`src/rtl/mem_stage_hs_if.sv`:
```
// Data-memory bus between the MEM stage (master) and a variable-latency memory (slave).
// Request side is held until gnt; read data returns later with rvalid.
interface mem_stage_hs_if #(
   parameter int DATA_WIDTH = 32,
   parameter int ADDR_WIDTH = 32
);
   localparam int NB = DATA_WIDTH / 8;

   logic                  dmem_req;
   logic                  dmem_we;
   logic [ADDR_WIDTH-1:0] dmem_addr;
   logic [NB-1:0]         dmem_be;
   logic [DATA_WIDTH-1:0] dmem_wdata;
   logic                  dmem_gnt;
   logic                  dmem_rvalid;
   logic [DATA_WIDTH-1:0] dmem_rdata;

   modport master (
      output dmem_req, dmem_we, dmem_addr, dmem_be, dmem_wdata,
      input  dmem_gnt, dmem_rvalid, dmem_rdata
   );

   modport slave (
      input  dmem_req, dmem_we, dmem_addr, dmem_be, dmem_wdata,
      output dmem_gnt, dmem_rvalid, dmem_rdata
   );
endinterface

```
`src/rtl/mem_stage_hs.sv`:
```
// Pipeline MEM stage driving a req/gnt/rvalid data memory: byte enables, lane-replicated
// store data, load alignment/extension, misalignment suppression and upstream stall.
module mem_stage_hs #(
   parameter int DATA_WIDTH = 32,
   parameter int ADDR_WIDTH = 32
) (
   input  logic                  clk,
   input  logic                  rst,
   input  logic                  in_valid,
   input  logic                  mem_read,
   input  logic                  mem_write,
   input  logic [1:0]            type_control,
   input  logic                  sign_ext_flag,
   input  logic [ADDR_WIDTH-1:0] alu_result,
   input  logic [DATA_WIDTH-1:0] write_data,
   output logic                  stall,
   output logic                  out_valid,
   output logic [ADDR_WIDTH-1:0] alu_result_out,
   output logic [DATA_WIDTH-1:0] read_data,
   output logic                  misaligned,
   mem_stage_hs_if.master        dmem
);
   localparam int NB  = DATA_WIDTH / 8;
   localparam int OFF = $clog2(NB);

   typedef enum logic [1:0] {IDLE, REQ, WAIT} state_t;

   state_t                state_reg;
   logic                  out_valid_reg;
   logic                  misaligned_reg;
   logic [ADDR_WIDTH-1:0] alu_result_out_reg;
   logic [DATA_WIDTH-1:0] read_data_reg;
   logic [ADDR_WIDTH-1:0] addr_reg;
   logic [1:0]            type_reg;
   logic                  sext_reg;
   logic [OFF-1:0]        off_reg;
   logic                  we_reg;
   logic                  req_reg;
   logic [ADDR_WIDTH-1:0] dmem_addr_reg;
   logic [NB-1:0]         be_reg;
   logic [DATA_WIDTH-1:0] wdata_reg;

   logic                  mem_op;
   logic                  mis_next;
   logic [OFF-1:0]        off_next;
   logic [NB-1:0]         be_base;
   logic [NB-1:0]         be_next;
   logic [DATA_WIDTH-1:0] wdata_next;
   logic [DATA_WIDTH-1:0] load_next;

   // Shift the addressed bytes down, keep the access width, then sign/zero-fill above it.
   function automatic logic [DATA_WIDTH-1:0] extend_load(
      input logic [DATA_WIDTH-1:0] rdata,
      input logic [OFF-1:0]        off,
      input logic [1:0]            ty,
      input logic                  sext
   );
      logic [DATA_WIDTH-1:0] shifted;
      logic [DATA_WIDTH-1:0] mask;
      logic [6:0]            nbits;
      logic                  sign;
      shifted = rdata >> {off, 3'b000};
      nbits   = 7'd8 << ty;
      mask    = ~({DATA_WIDTH{1'b1}} << nbits);
      sign    = |(shifted & mask & ~(mask >> 1));
      return (sext && sign) ? ((shifted & mask) | ~mask) : (shifted & mask);
   endfunction

   assign mem_op   = mem_read | mem_write;
   assign off_next = alu_result[OFF-1:0];

   always_comb begin
      mis_next = 1'b0;
      case (type_control)
         2'b01:   mis_next = alu_result[0];
         2'b10:   mis_next = |alu_result[1:0];
         2'b11:   mis_next = (DATA_WIDTH == 32) || (|alu_result[2:0]);
         default: mis_next = 1'b0;
      endcase
   end

   always_comb begin
      be_base = '1;
      case (type_control)
         2'b00:   be_base = NB'(1);
         2'b01:   be_base = NB'(3);
         2'b10:   be_base = NB'(15);
         default: be_base = '1;
      endcase
   end

   assign be_next = be_base << off_next;

   // Each lane repeats the byte of the store operand that falls in its position within the access.
   for (genvar gi = 0; gi < NB; gi++) begin : g_lane
      assign wdata_next[8*gi +: 8] =
         (type_control == 2'b00) ? write_data[7:0] :
         (type_control == 2'b01) ? write_data[8*(gi % 2) +: 8] :
         (type_control == 2'b10) ? write_data[8*(gi % 4) +: 8] :
                                   write_data[8*gi +: 8];
   end

   assign load_next = extend_load(dmem.dmem_rdata, off_reg, type_reg, sext_reg);

   // Stall falls in the completion cycle so upstream moves exactly once per access.
   always_comb begin
      stall = 1'b0;
      case (state_reg)
         IDLE:    stall = in_valid && mem_op && !mis_next;
         REQ:     stall = !(dmem.dmem_gnt && we_reg);
         WAIT:    stall = !dmem.dmem_rvalid;
         default: stall = 1'b0;
      endcase
      if (rst) stall = 1'b0;
   end

   always_ff @(posedge clk) begin
      if (rst) begin
         state_reg          <= IDLE;
         out_valid_reg      <= 1'b0;
         misaligned_reg     <= 1'b0;
         alu_result_out_reg <= '0;
         read_data_reg      <= '0;
         addr_reg           <= '0;
         type_reg           <= 2'b00;
         sext_reg           <= 1'b0;
         off_reg            <= '0;
         we_reg             <= 1'b0;
         req_reg            <= 1'b0;
         dmem_addr_reg      <= '0;
         be_reg             <= '0;
         wdata_reg          <= '0;
      end else begin
         out_valid_reg  <= 1'b0;
         misaligned_reg <= 1'b0;
         case (state_reg)
            IDLE: begin
               if (in_valid) begin
                  if (!mem_op || mis_next) begin
                     out_valid_reg      <= 1'b1;
                     misaligned_reg     <= mem_op;
                     alu_result_out_reg <= alu_result;
                     read_data_reg      <= '0;
                  end else begin
                     addr_reg      <= alu_result;
                     type_reg      <= type_control;
                     sext_reg      <= sign_ext_flag;
                     off_reg       <= off_next;
                     we_reg        <= mem_write;
                     req_reg       <= 1'b1;
                     dmem_addr_reg <= {alu_result[ADDR_WIDTH-1:OFF], {OFF{1'b0}}};
                     be_reg        <= be_next;
                     wdata_reg     <= wdata_next;
                     state_reg     <= REQ;
                  end
               end
            end
            REQ: begin
               if (dmem.dmem_gnt) begin
                  req_reg <= 1'b0;
                  if (we_reg) begin
                     out_valid_reg      <= 1'b1;
                     alu_result_out_reg <= addr_reg;
                     read_data_reg      <= '0;
                     state_reg          <= IDLE;
                  end else begin
                     state_reg <= WAIT;
                  end
               end
            end
            WAIT: begin
               if (dmem.dmem_rvalid) begin
                  out_valid_reg      <= 1'b1;
                  alu_result_out_reg <= addr_reg;
                  read_data_reg      <= load_next;
                  state_reg          <= IDLE;
               end
            end
            default: state_reg <= IDLE;
         endcase
      end
   end

   assign out_valid        = out_valid_reg;
   assign misaligned       = misaligned_reg;
   assign alu_result_out   = alu_result_out_reg;
   assign read_data        = read_data_reg;
   assign dmem.dmem_req    = req_reg;
   assign dmem.dmem_we     = we_reg;
   assign dmem.dmem_addr   = dmem_addr_reg;
   assign dmem.dmem_be     = be_reg;
   assign dmem.dmem_wdata  = wdata_reg;
endmodule

```
`src/flat_wrapper.sv`:
```
// flat-port wrapper written by rule: the top's interface ports become plain ports
module mem_stage_hs_flat 
#(
   parameter int DATA_WIDTH = 32,
   parameter int ADDR_WIDTH = 32
)
  (clk, rst, in_valid, mem_read, mem_write, type_control, sign_ext_flag, alu_result, write_data, stall, out_valid, alu_result_out, read_data, misaligned, dmem_dmem_req, dmem_dmem_we, dmem_dmem_addr, dmem_dmem_be, dmem_dmem_wdata, dmem_dmem_gnt, dmem_dmem_rvalid, dmem_dmem_rdata);
  mem_stage_hs_if #(.DATA_WIDTH(DATA_WIDTH), .ADDR_WIDTH(ADDR_WIDTH)) dmem_i ();
  input  logic clk;
  input  logic rst;
  input  logic in_valid;
  input  logic mem_read;
  input  logic mem_write;
  input  logic [1:0] type_control;
  input  logic sign_ext_flag;
  input  logic [ADDR_WIDTH-1:0] alu_result;
  input  logic [DATA_WIDTH-1:0] write_data;
  output logic stall;
  output logic out_valid;
  output logic [ADDR_WIDTH-1:0] alu_result_out;
  output logic [DATA_WIDTH-1:0] read_data;
  output logic misaligned;
  output wire logic [$bits(dmem_i.dmem_req)-1:0] dmem_dmem_req;
  output wire logic [$bits(dmem_i.dmem_we)-1:0] dmem_dmem_we;
  output wire logic [$bits(dmem_i.dmem_addr)-1:0] dmem_dmem_addr;
  output wire logic [$bits(dmem_i.dmem_be)-1:0] dmem_dmem_be;
  output wire logic [$bits(dmem_i.dmem_wdata)-1:0] dmem_dmem_wdata;
  input wire logic [$bits(dmem_i.dmem_gnt)-1:0] dmem_dmem_gnt;
  input wire logic [$bits(dmem_i.dmem_rvalid)-1:0] dmem_dmem_rvalid;
  input wire logic [$bits(dmem_i.dmem_rdata)-1:0] dmem_dmem_rdata;
  assign dmem_dmem_req = dmem_i.dmem_req;
  assign dmem_dmem_we = dmem_i.dmem_we;
  assign dmem_dmem_addr = dmem_i.dmem_addr;
  assign dmem_dmem_be = dmem_i.dmem_be;
  assign dmem_dmem_wdata = dmem_i.dmem_wdata;
  assign dmem_i.dmem_gnt = dmem_dmem_gnt;
  assign dmem_i.dmem_rvalid = dmem_dmem_rvalid;
  assign dmem_i.dmem_rdata = dmem_dmem_rdata;
  mem_stage_hs #(.DATA_WIDTH(DATA_WIDTH), .ADDR_WIDTH(ADDR_WIDTH)) u_core (.clk(clk), .rst(rst), .in_valid(in_valid), .mem_read(mem_read), .mem_write(mem_write), .type_control(type_control), .sign_ext_flag(sign_ext_flag), .alu_result(alu_result), .write_data(write_data), .stall(stall), .out_valid(out_valid), .alu_result_out(alu_result_out), .read_data(read_data), .misaligned(misaligned), .dmem(dmem_i));
endmodule
```
`config.mk`:
```
export PLATFORM = asap7
export DESIGN_NAME = mem_stage_hs_flat
export DESIGN_NICKNAME = d
export VERILOG_FILES = /design/src/rtl/mem_stage_hs_if.sv /design/src/rtl/mem_stage_hs.sv /design/src/flat_wrapper.sv
export SDC_FILE = /design/constraint.sdc
export NUM_CORES = 1
export LEC_CHECK = 0
export ABC_AREA = 1
export BUFFER_PORTS_ARGS = -buffer_cell BUFx2_ASAP7_75t_R
export CAP_MARGIN = 10
export CORE_MARGIN = 1
export CORE_UTILIZATION = 50
export CORNER = TC
export DETAILED_ROUTE_END_ITERATION = 8
export GPL_TIMING_DRIVEN = 0
export PLACE_DENSITY = 0.78
export REMOVE_ABC_BUFFERS = 1
export SYNTH_ARGS = -nofsm -noshare
export SYNTH_HDL_FRONTEND = slang
export SYNTH_SLANG_ARGS = --single-unit
```
`constraint.sdc`:
```
# times in ps, capacitances in fF
create_clock -name clk -period 780 [get_ports clk]
set_input_delay 117 -clock clk [delete_from_list [all_inputs] [get_ports clk]]
set_output_delay 117 -clock clk [all_outputs]
set_load 5 [all_outputs]
```
Yosys cells after proc, flatten, opt, wreduce, memory -nomap -nowiden --
Index checks and enable logic that the tools add are counted. W data, S select, Z words.
Word-level totals: bits in latches 0, memory bits (writable) 0, input port bits 106, memories 0, bits in registers 173, output and inout port bits 137, bits in read-only memories 0
Cells by class: mux-type cells 38, add/sub/neg operators 0, shift operators 4, bitwise gates (word level) 10, $lt $le $gt $ge 0, equal/unequal tests 11, divide/modulo/power cells 0, $mul 0, reductions and logical operators 20
Operators with widths (number):
- $mux W32 | 11
- $pmux W32 S3 | 2
- $and A32 B32 Y32 | 2
- $not A32 Y32 | 2
- $mux W8 | 5
- $not A31 Y32 | 1
- $or A32 B32 Y32 | 1
- $reduce_or A32 Y1 | 1
- $shl A32 B7 Y32 const A | 1
- $shr A32 B5 Y32 | 1
- $mux W2 | 5
- $mux W1 | 9
- $pmux W1 S3 | 3
- $ne A2 B2 Y1 const B | 4
- $pmux W4 S2 | 1
- $reduce_and A4 Y1 | 2
- $shl A4 B2 Y7 const A | 1
- $eq A2 B2 Y1 const B | 3
- $pmux W2 S3 | 1
- $reduce_and A6 Y1 | 1
- $eq A2 B1 Y1 const B | 2
- $logic_and A1 B1 Y1 | 4
- $logic_not A1 Y1 | 4
- $logic_not A2 Y1 | 2
- other kinds (11) | 14

Logic depth before layout (Yosys ltp) --
Gate-level depths: netlist of the first run.
word-level depth 10, gate-level depth with buffers 10

Worst setup path before layout of the first run --
No wires, ideal clock.
kind input-to-output, start point input type_control[1], end point output stall, stages 9, arrival 302.1 ps, setup slack 360.9 ps, cells stage by stage BUFx6f -> INVx3 -> AO21x2 -> AND4x2 -> NAND2x2 -> INVx2 -> OA21x2 -> INVx1 -> NAND2x1
On the way: word-level cells in the longest chain between the ends 6, elaborated cells on any way between the ends 8
RTL lines:
- from (decl) | RTL line flat_wrapper.sv:14 | input logic [1:0] type_control;
- $eq A2 B2 Y1 (tied with other cells) | RTL line mem_stage_hs.sv:74 | case (type_control)
- $pmux W1 S3 (*) | RTL line mem_stage_hs.sv:74
- $logic_not A1 Y1 (*) | RTL line mem_stage_hs.sv:109 | IDLE: stall = in_valid && mem_op && !mis_next;
- $logic_and A1 B1 Y1 (*) | RTL line mem_stage_hs.sv:109
- $pmux W1 S3 (*) | RTL line mem_stage_hs.sv:108 | case (state_reg)
- $mux W1 (*) | RTL line mem_stage_hs.sv:114 | if (rst) stall = 1'b0;
- to (decl) | RTL line flat_wrapper.sv:18 | output logic stall;
Every way passes the cells marked *; elsewhere a longest branch is shown, timed or not.

Worst setup path in the final report of the first run --
Ends and elaborated chain as after synthesis.

==> results.toml, run 1 <==
[run_status]
outcome = "finished clean"

[die]
core_area_um2 = 230.2
die_y_um = 17.30
io_pins = 243
die_area_um2 = 299.2
start_util_pct = 50.82
rows = 56
die_width_um = 17.30

[cts]
cts_tree = "done"
path_clk_slew_ps = 16
htreeDepth = 4
cts_resized = 1
insertion_delay_ps = 84
root_buffer = "BUFx4"
hold_buffers = 0
post-cts-setup-buffers = 0
cts_num_sinks = 141
cts.path.max_buffers = 2
cts_buffers = 17

[timing]
fin_crit_ps = 676.2
slew_headroom_pct = 24.09
fin_ws_ps = 103.8
setup_violations = 0
tns_ps = 0
holdWs_ps = 61.85
fmax_ghz = 1.479
drv_slew = 0
worst_pin_slew_ps = 242.9
clock-skew-final_ps = 5.253
finalHoldViolCount = 0
timing.final.crit_share_pct = 86.70
rsz0062_at_grt = "false"

[yosys]
synth.area.top_cells = "DFFHQNx1 (35%), OA21x2 (13%), AOI21x1 (8.0%)"
ys.warnings.count = 1
mappedNetlistArea_um2 = 117.0
yosys.cell_types.count = 28
yosysSeqAreaShare_pct = 35.14
syn_inst = 1029
syn_avg_cell_area_um2 = 0.1137
yosysTopAreaCellShare_pct = 35.14
synth_seq_cells = 141
synth_top_area_cell = "DFFHQNx1"

[worst_hold_path]
min_path_cells = 3
hold_class = "in -> reg"

[finish]
final_nets = 1308
drive_above_1_share_pct = 41.52
diodes = 0
syn_to_final_growth_pct = 20.22

[power]
p_leak_nw = 135.8
power.density_nw_per_um2 = 4398
pwr-share-comb_pct = 21.4
seq_power_share_pct = 38.1
peakVddDrop_mv = 1.550
clockPowerShare_pct = 40.5
internal_power_mw = 0.4405
p_sw_mw = 0.1780
p_sw_share_pct = 28.77

[job]
drv_cap = 0

[placed_design]
io_buffers = 240
routabilityCongestion = 0.5545
dp_hpwl_mm = 1.885
post-place-ws_ps = -30.15

[global_route]
grt_start_max_net_pins = 79
grt_overflow_total = 0
grt_util_all_layers_pct = 10.72
grt_pass1_wl_mm = 4.206
grt_pass1_vias = 8670

[route]
dr.first_iter.drc_count = 150
wirelength_mm = 2.636
vias = 9147
ant_nets = 0
drt-wirelength-per-cell_um = 1.988
via_per_inst = 6.898
drcViolationCount = 0
dr.pass1.iters = 3

[critical_path]
worstPathArrival_ps = 559
worstSetupEndpointType = "primary output"
required_ps = 663
r2r_setup_slack_ps = 287
critical_path_class = "in -> out"
r2r_end = "u_core.read_data[16]"
rr_startpoint = "u_core.addr_reg[1]"
worstRegToRegCells = 6
worst_setup_path_start_kind = "input pin"
crit_path_max_fanout = 67
crit_start = "type_control[1]"
critPathCapture = "stall"
==> cell usage after synthesis, drive strengths merged <==
master	number
AND2	47
AND3	13
AND4	1
AO21	70
AO221	10
AOI21	80
AOI211	2
BUF	105
DFFHQN	141
INV	183
NAND2	73
NAND3	1
NOR2	46
OA21	154
OAI21	29
OR2	3
OR3	70
TIELO	1
==> power by group through the flow <==
stage               Clock (mW)  Combinational (mW)  Sequential (mW)
CTS                      0.253               0.130            0.236
detailed placement           0               0.130            0.243
global route             0.260               0.138            0.235
global placement             0               0.129            0.243
finish                   0.251               0.133            0.235
floorplan                    0              0.0918            0.242
==> cells in the final DEF, fill, tap and decap left out, types with 3 or more instances in the layout <==
cell type     count
CKINVDCx5p33      3
OR3x1            70
AND2x2           47
INVx3             4
BUFx16f           7
DFFHQNx1        141
INVx2             4
AOI21x1          80
NOR2x1           46
INVx1           176
NAND2x1          71
AND3x1           13
OA21x2          154
AO21x1           69
BUFx10           23
BUFx24            5
OR2x2             3
BUFx6f            3
BUFx2           239
AO221x1          10
OAI21x1          29
==> kinds of logic after synthesis <==
logic type	count (synthesis)	share of synthesized area [%]
AOI/OAI and AO/OA	345	31.09
buffers and inverters	288	14.55
other	1	0.03738
and+or+nand+nor	254	19.18
DFF	141	35.14
==> worst min-delay path by stage <==
stage / start / slack, ps / end
after floorplan: u_core.alu_result_out[0] / 64 / u_core.alu_result_out[0]
after global placement: u_core.dmem.dmem_req / 64 / u_core.dmem.dmem_req
after detailed placement: u_core.dmem.dmem_req / 65 / u_core.dmem.dmem_req
after CTS: alu_result[0] / 60 / u_core.dmem.dmem_be[0]
after global routing: alu_result[0] / 59 / u_core.dmem.dmem_be[0]
final: alu_result[0] / 62 / u_core.dmem.dmem_be[0]
==> cell type report <==
type                    instances  area, um2
clock buffers                  22      5.322
clock inverters                 9      1.779
fillers                      1259      89.58
inverters                     183      8.165
multi-input cells             599      58.82
flip-flops and latches        141      41.12
well taps                     112      3.266
tie cells                       2    0.08748
repair buffers                258      22.12
==> per-stage QoR <==
stage          cell area [um2]  power (mW)  util [%]  cells
2_1_floorplan            108.1      0.3342         -    925
3_3_place_gp             128.9      0.3719     55.98   1277
3_5_place_dp             131.5      0.3731     57.12   1287
4_1_cts                  138.6      0.6190     60.21   1318
5_1_grt                  140.7      0.6343     61.09   1326
6_report                 140.7      0.6187     61.09   1326
==> critical path: stages <==
cell     delay, ps
BUFx2           38
INVx3           34
AO21x2          34
AND4x2          44
NAND2x2         42
BUFx16f         45
INVx3           76
OA21x2          52
INVx1           11
NAND2x1         10
BUFx2           29
==> per-layer routing <==
layer | part of all wire [%] | GRT usage [%] | vias up | wire length [um]
M1 | - | - | 3605 | -
M2 | 37 | 23.46 | 4786 | 970
M3 | 45 | 20.06 | 617 | 1184
M4 | 14 | 5.756 | 139 | 358
M5 | 4.7 | 3.557 | 0 | 123
M6 | 0 | 0 | 0 | 0
M7 | 0 | 0 | - | 0
No activity file was read; power rests on OpenSTA's default activity.
==> run 2, diff against run 1 <==
--- a/config.mk
+++ b/config.mk
@@ -8,12 +8,14 @@
 export ABC_AREA = 1
 export BUFFER_PORTS_ARGS = -buffer_cell BUFx2_ASAP7_75t_R
 export CAP_MARGIN = 10
+export CELL_PAD_IN_SITES_DETAIL_PLACEMENT = 1
+export CELL_PAD_IN_SITES_GLOBAL_PLACEMENT = 1
 export CORE_MARGIN = 1
-export CORE_UTILIZATION = 50
+export CORE_UTILIZATION = 44
 export CORNER = TC
 export DETAILED_ROUTE_END_ITERATION = 8
 export GPL_TIMING_DRIVEN = 0
-export PLACE_DENSITY = 0.78
+export PLACE_DENSITY = 0.88
 export REMOVE_ABC_BUFFERS = 1
 export SYNTH_ARGS = -nofsm -noshare
 export SYNTH_HDL_FRONTEND = slang
==> run 2 against run 1 <==
Against the previous run: core utilization down 7.8 points; first-iteration DRC count decreased by 8.0%; final area fell by 0.23%; clock skew up 0.33 ps; sequential cell count unchanged; setup slack gained 2.6 ps; maximum frequency rose by 0.38%; die area up 12%; largest power group unchanged; global-route usage shrank 0.33 points; total power decreased by 1.2%; sequential power about the same; hold slack got worse by 0.23 ps.
==> results.toml, run 2 (synthesis gave the netlist of run 1 again) <==
[global_route]
grt_pass1_vias = 8880
grt_util_all_layers_pct = 10.39
grt_start_max_net_pins = 79
grt_overflow_total = 0
grt_pass1_wl_mm = 4.529

[timing]
drv_slew = 0
timing.final.crit_share_pct = 86.37
clock-skew-final_ps = 5.580
finalHoldViolCount = 0
slew_headroom_pct = 20.73
fmax_ghz = 1.484
fin_crit_ps = 673.7
fin_ws_ps = 106.3
setup_violations = 0
worst_pin_slew_ps = 253.7
rsz0062_at_grt = "false"

[route]
drcViolationCount = 0
dr.pass1.iters = 4
drt-m2-wl_mm = 1.108
ant_nets = 0
via_per_inst = 6.792
route.m3.wl_mm = 1.372
dr_wl_m4_um = 297
vias = 9067
wirelength_mm = 2.909
drt-wirelength-per-cell_um = 2.179
dr.first_iter.drc_count = 138

[power]
power.density_nw_per_um2 = 4354
p_leak_nw = 134.7
peakVddDrop_mv = 1.930

[finish]
layout.cells.most_common_list = "BUFx2 (240), INVx1 (176), OA21x2 (154)"
final_util_pct = 53.30
stdcell_count = 1335
final_nets = 1308
finish.instance_area_um2 = 140.3
drive_above_1_share_pct = 41.56
final_common_cell = "BUFx2"
diodes = 0
syn_to_final_growth_pct = 19.95

[placed_design]
routabilityCongestion = 0.5719
post-place-ws_ps = -42.23
io_buffers = 240
placed_area_um2 = 131.6
dp_hpwl_mm = 2.065
placedCellCount = 1294

[die]
die_width_um = 18.31
core_area_um2 = 263.3
io_pins = 243
start_util_pct = 44.43
die_area_um2 = 335.1
die_y_um = 18.31
rows = 60

[cts]
post-cts-setup-buffers = 0
root_buffer = "BUFx4"
path_clk_slew_ps = 17
cts_buffers = 17
htreeDepth = 4
cts_num_sinks = 141
cts_tree = "done"
cts.path.max_buffers = 2
insertion_delay_ps = 84

[critical_path]
required_ps = 663
worst_setup_path_start_kind = "input pin"
worstSetupEndpointType = "primary output"
critical_path_class = "in -> out"
crit_path_max_fanout = 67
worstPathArrival_ps = 557

[run_status]
outcome = "finished clean"

[job]
drv_cap = 0

[worst_hold_path]
hold_class = "in -> reg"
[run 2: cell type report]
class | instances | area (um2)
fillers | 1951 | 123.0
multi-input cells | 599 | 58.82
flip-flops and latches | 141 | 41.12
repair buffers | 258 | 22.03
inverters | 183 | 8.179
clock buffers | 22 | 4.957
well taps | 120 | 3.499
clock inverters | 10 | 1.662
tie cells | 2 | 0.08748
[run 2: what timing repair did]
| item | in CTS | in global routing |
|---|---|---|
| gates resized for setup | 2 | 0 |
| setup endpoints to repair | 1 | 0 |
| hold endpoints to repair | 0 | 0 |
| hold buffers | 0 | 0 |
[run 2: where the power goes]
| group | internal [mW] | leakage [nW] | switching, mW |
|---|---|---|---|
| Clock | 0.142 | 8.83 | 0.0998 |
| Combinational | 0.0575 | 94.5 | 0.0760 |
| Sequential | 0.230 | 31.3 | 0.00529 |
| Total | 0.430 | 135 | 0.181 |
[run 2: worst max-delay path: stages]
cell and delay, ps:
BUFx2 39, INVx3 37, AO21x2 35, AND4x2 44, NAND2x2 23, BUFx16f 31, BUFx12f 25, INVx4 47
OA21x2 51, INVx1 11, NAND2x1 11, BUFx2 29
[run 2: metal layers]
layer  share of wire (%)  track usage [%]
M7                     0                0
M6                     0                0
M5                   4.5            3.609
M4                    10            4.485
M3                    47            20.16
M2                    38            22.74
[run 2: worst paths after layout]
kind,start,end,slack (ps),depth (start not counted)
setup / recovery,type_control[1],stall,106,12
hold / removal,alu_result[0],u_core.dmem.dmem_be[0],62,3
hold reg to reg,u_core.dmem.dmem_req,u_core.dmem.dmem_req,65,3
setup reg to reg,u_core.addr_reg[1],u_core.read_data[25],285,6
[run 2: metrics by stage]
| stage | hold slack, ps | setup TNS, ps | total power [mW] |
|---|---|---|---|
| 2_1_floorplan | 64.17 | 0 | 0.3342 |
| 6_report | 61.62 | 0 | 0.6111 |
| 3_3_place_gp | 64.44 | -1918 | 0.3728 |
| 3_5_place_dp | 65.54 | -42.23 | 0.3747 |
| 4_1_cts | 59.81 | 0 | 0.6123 |
| 5_1_grt | 58.04 | 0 | 0.6254 |
==> run 3, diff against run 2 <==
--- a/config.mk
+++ b/config.mk
@@ -10,6 +10,7 @@
 export CAP_MARGIN = 10
 export CELL_PAD_IN_SITES_DETAIL_PLACEMENT = 1
 export CELL_PAD_IN_SITES_GLOBAL_PLACEMENT = 1
+export CORE_ASPECT_RATIO = 0.75
 export CORE_MARGIN = 1
 export CORE_UTILIZATION = 44
 export CORNER = TC
==> run 3 against run 2 <==
Against the previous run: die area increased by 0.20%; maximum frequency decreased by 0.12%; routed wire length increased by 2.2%; combinational power about the same; first-iteration DRC count increased by 22%; clock skew decreased by 0.37 ps; total power decreased by 0.81%; core utilization decreased by 0.46 points.
==> results.toml, run 3 (synthesis gave the netlist of run 1 again) <==
[timing]
worst_pin_slew_ps = 247.9
setup_violations = 0
tns_ps = 0
fmax_ghz = 1.483
finalHoldViolCount = 0
drv_slew = 0
slew_headroom_pct = 22.52
rsz0062_at_grt = "false"
fin_crit_ps = 674.5
clock-skew-final_ps = 5.208
timing.final.crit_share_pct = 86.47

[global_route]
grt_pass1_vias = 8897
grt_util_all_layers_pct = 10.57
grt_overflow_total = 0
grt_pass1_wl_mm = 4.556
grt_start_max_net_pins = 79

[route]
dr_wl_m4_um = 400
via_per_inst = 7.029
drt-m2-wl_mm = 1.157
dr.first_iter.drc_count = 168
drt-wirelength-per-cell_um = 2.255
routed.top_layer = "M5"
route.m3.wl_mm = 1.300
ant_nets = 0
dr.pass1.iters = 4
vias = 9271
drcViolationCount = 0
wirelength_mm = 2.974

[power]
internal_power_mw = 0.4355
p_leak_nw = 135.3
peakVddDrop_mv = 1.981
p_sw_share_pct = 28.13
seq_power_share_pct = 38.9
clockPowerShare_pct = 38.9
p_sw_mw = 0.1705
power.density_nw_per_um2 = 4348
pwr-share-comb_pct = 22.2

[die]
die_width_um = 20.83
die_area_um2 = 335.8
die_y_um = 16.12
io_pins = 243
rows = 52
core_area_um2 = 263.8
start_util_pct = 44.35

[finish]
final_common_cell = "BUFx2"
layout.cells.most_common_list = "BUFx2 (240), INVx1 (176), OA21x2 (154)"
drive_above_1_share_pct = 41.56
final_util_pct = 52.84
diodes = 0
final_nets = 1308
syn_to_final_growth_pct = 19.15

[critical_path]
worstPathArrival_ps = 557
worstSetupEndpointType = "primary output"
critical_path_class = "in -> out"
worstRegToRegCells = 6
r2r_end = "u_core.read_data[20]"
critPathCapture = "stall"
required_ps = 663
crit_path_max_fanout = 67
crit_start = "type_control[1]"
worst_setup_path_start_kind = "input pin"
r2r_setup_slack_ps = 308
rr_startpoint = "u_core.addr_reg[1]"

[placed_design]
dp_hpwl_mm = 2.123
io_buffers = 240
routabilityCongestion = 0.5584

[cts]
htreeDepth = 4
cts.path.max_buffers = 2
path_clk_slew_ps = 15
cts_num_sinks = 141
cts_buffers = 17
insertion_delay_ps = 83
cts_tree = "done"
root_buffer = "BUFx4"

[run_status]
outcome = "finished clean"

[worst_hold_path]
hold_class = "in -> reg"
min_path_cells = 3

[job]
drv_cap = 0
-- run 3: cell types whose count changed in the layout (fill, tap and decap cells not counted) --
cell,delta
INVx4,-1
CKINVDCx5p33,-2
BUFx10,+4
BUFx6f,-1
BUFx12f,-2
INVx3,+2
BUFx16f,+1
CKINVDCx6p67,-1
BUFx4f,+3
INVx6,-3
-- run 3: cell type report --
cell class | instances | area, um2
Multi-Input combinational cell | 599 | 58.82
Clock buffer | 27 | 5.482
Inverter | 183 | 8.165
Clock inverter | 5 | 0.3937
Tap cell | 104 | 3.033
Fill cell | 1938 | 124.4
Sequential cell | 141 | 41.12
Timing Repair Buffer | 258 | 22.32
Tie cell | 2 | 0.08748
-- run 3: worst max-delay path, stage by stage --
cell and delay (ps):
BUFx2 38, INVx3 36, AO21x2 35, AND4x2 44, NAND2x2 34, BUFx16f 39
INVx3 79, OA21x2 52, INVx1 11, NAND2x1 10, BUFx2 29
-- run 3: per-layer routing --
metal | up-vias | GRT usage (%)
M1 | 3606 | -
M2 | 4927 | 23.83
M3 | 609 | 19.33
M4 | 129 | 5.929
M5 | 0 | 2.889
M6 | 0 | 0
M7 | - | 0
-- run 3: how the worst min path moves through the flow --
stage	to	slack [ps]	from
after detailed placement	u_core.alu_result_out[14]	67	u_core.alu_result_out[14]
after floorplan	u_core.alu_result_out[0]	64	u_core.alu_result_out[0]
after global routing	u_core.dmem.dmem_be[0]	57	alu_result[0]
final	u_core.dmem.dmem_be[0]	64	alu_result[0]
after global placement	u_core.dmem.dmem_req	64	u_core.dmem.dmem_req
after CTS	u_core.dmem.dmem_be[0]	59	alu_result[0]
-- run 3: metrics by stage --
| stage | total power [mW] | instances | setup WS, ps | hold WS, ps | instance area [um2] |
|---|---|---|---|---|---|
| 6_report | 0.6061 | 1319 | 105.5 | 63.93 | 139.4 |
| 5_1_grt | 0.6216 | 1319 | 85.83 | 56.87 | 139.4 |
| 4_1_cts | 0.6072 | 1311 | 2.946 | 58.95 | 137.4 |
| 3_5_place_dp | 0.3750 | 1279 | -38.53 | 66.87 | 131.5 |
| 3_3_place_gp | 0.3727 | 1269 | -146.6 | 63.54 | 128.7 |
| 2_1_floorplan | 0.3342 | 925 | 125.4 | 64.17 | 108.1 |
-- run 3: what timing repair did --
| item | CTS | global route |
|---|---|---|
| setup buffers | 0 | 0 |
| resized for setup | 1 | 0 |
| setup endpoints to repair | 1 | 0 |
| hold buffers | 0 | 0 |
-- run 3: power groups by stage --
stage               combinational [mW]  clock, mW  sequential, mW
global placement                 0.130          0           0.243
global route                     0.140      0.245           0.236
floorplan                       0.0918          0           0.242
detailed placement               0.132          0           0.243
finish                           0.134      0.236           0.236
CTS                              0.132      0.238           0.237
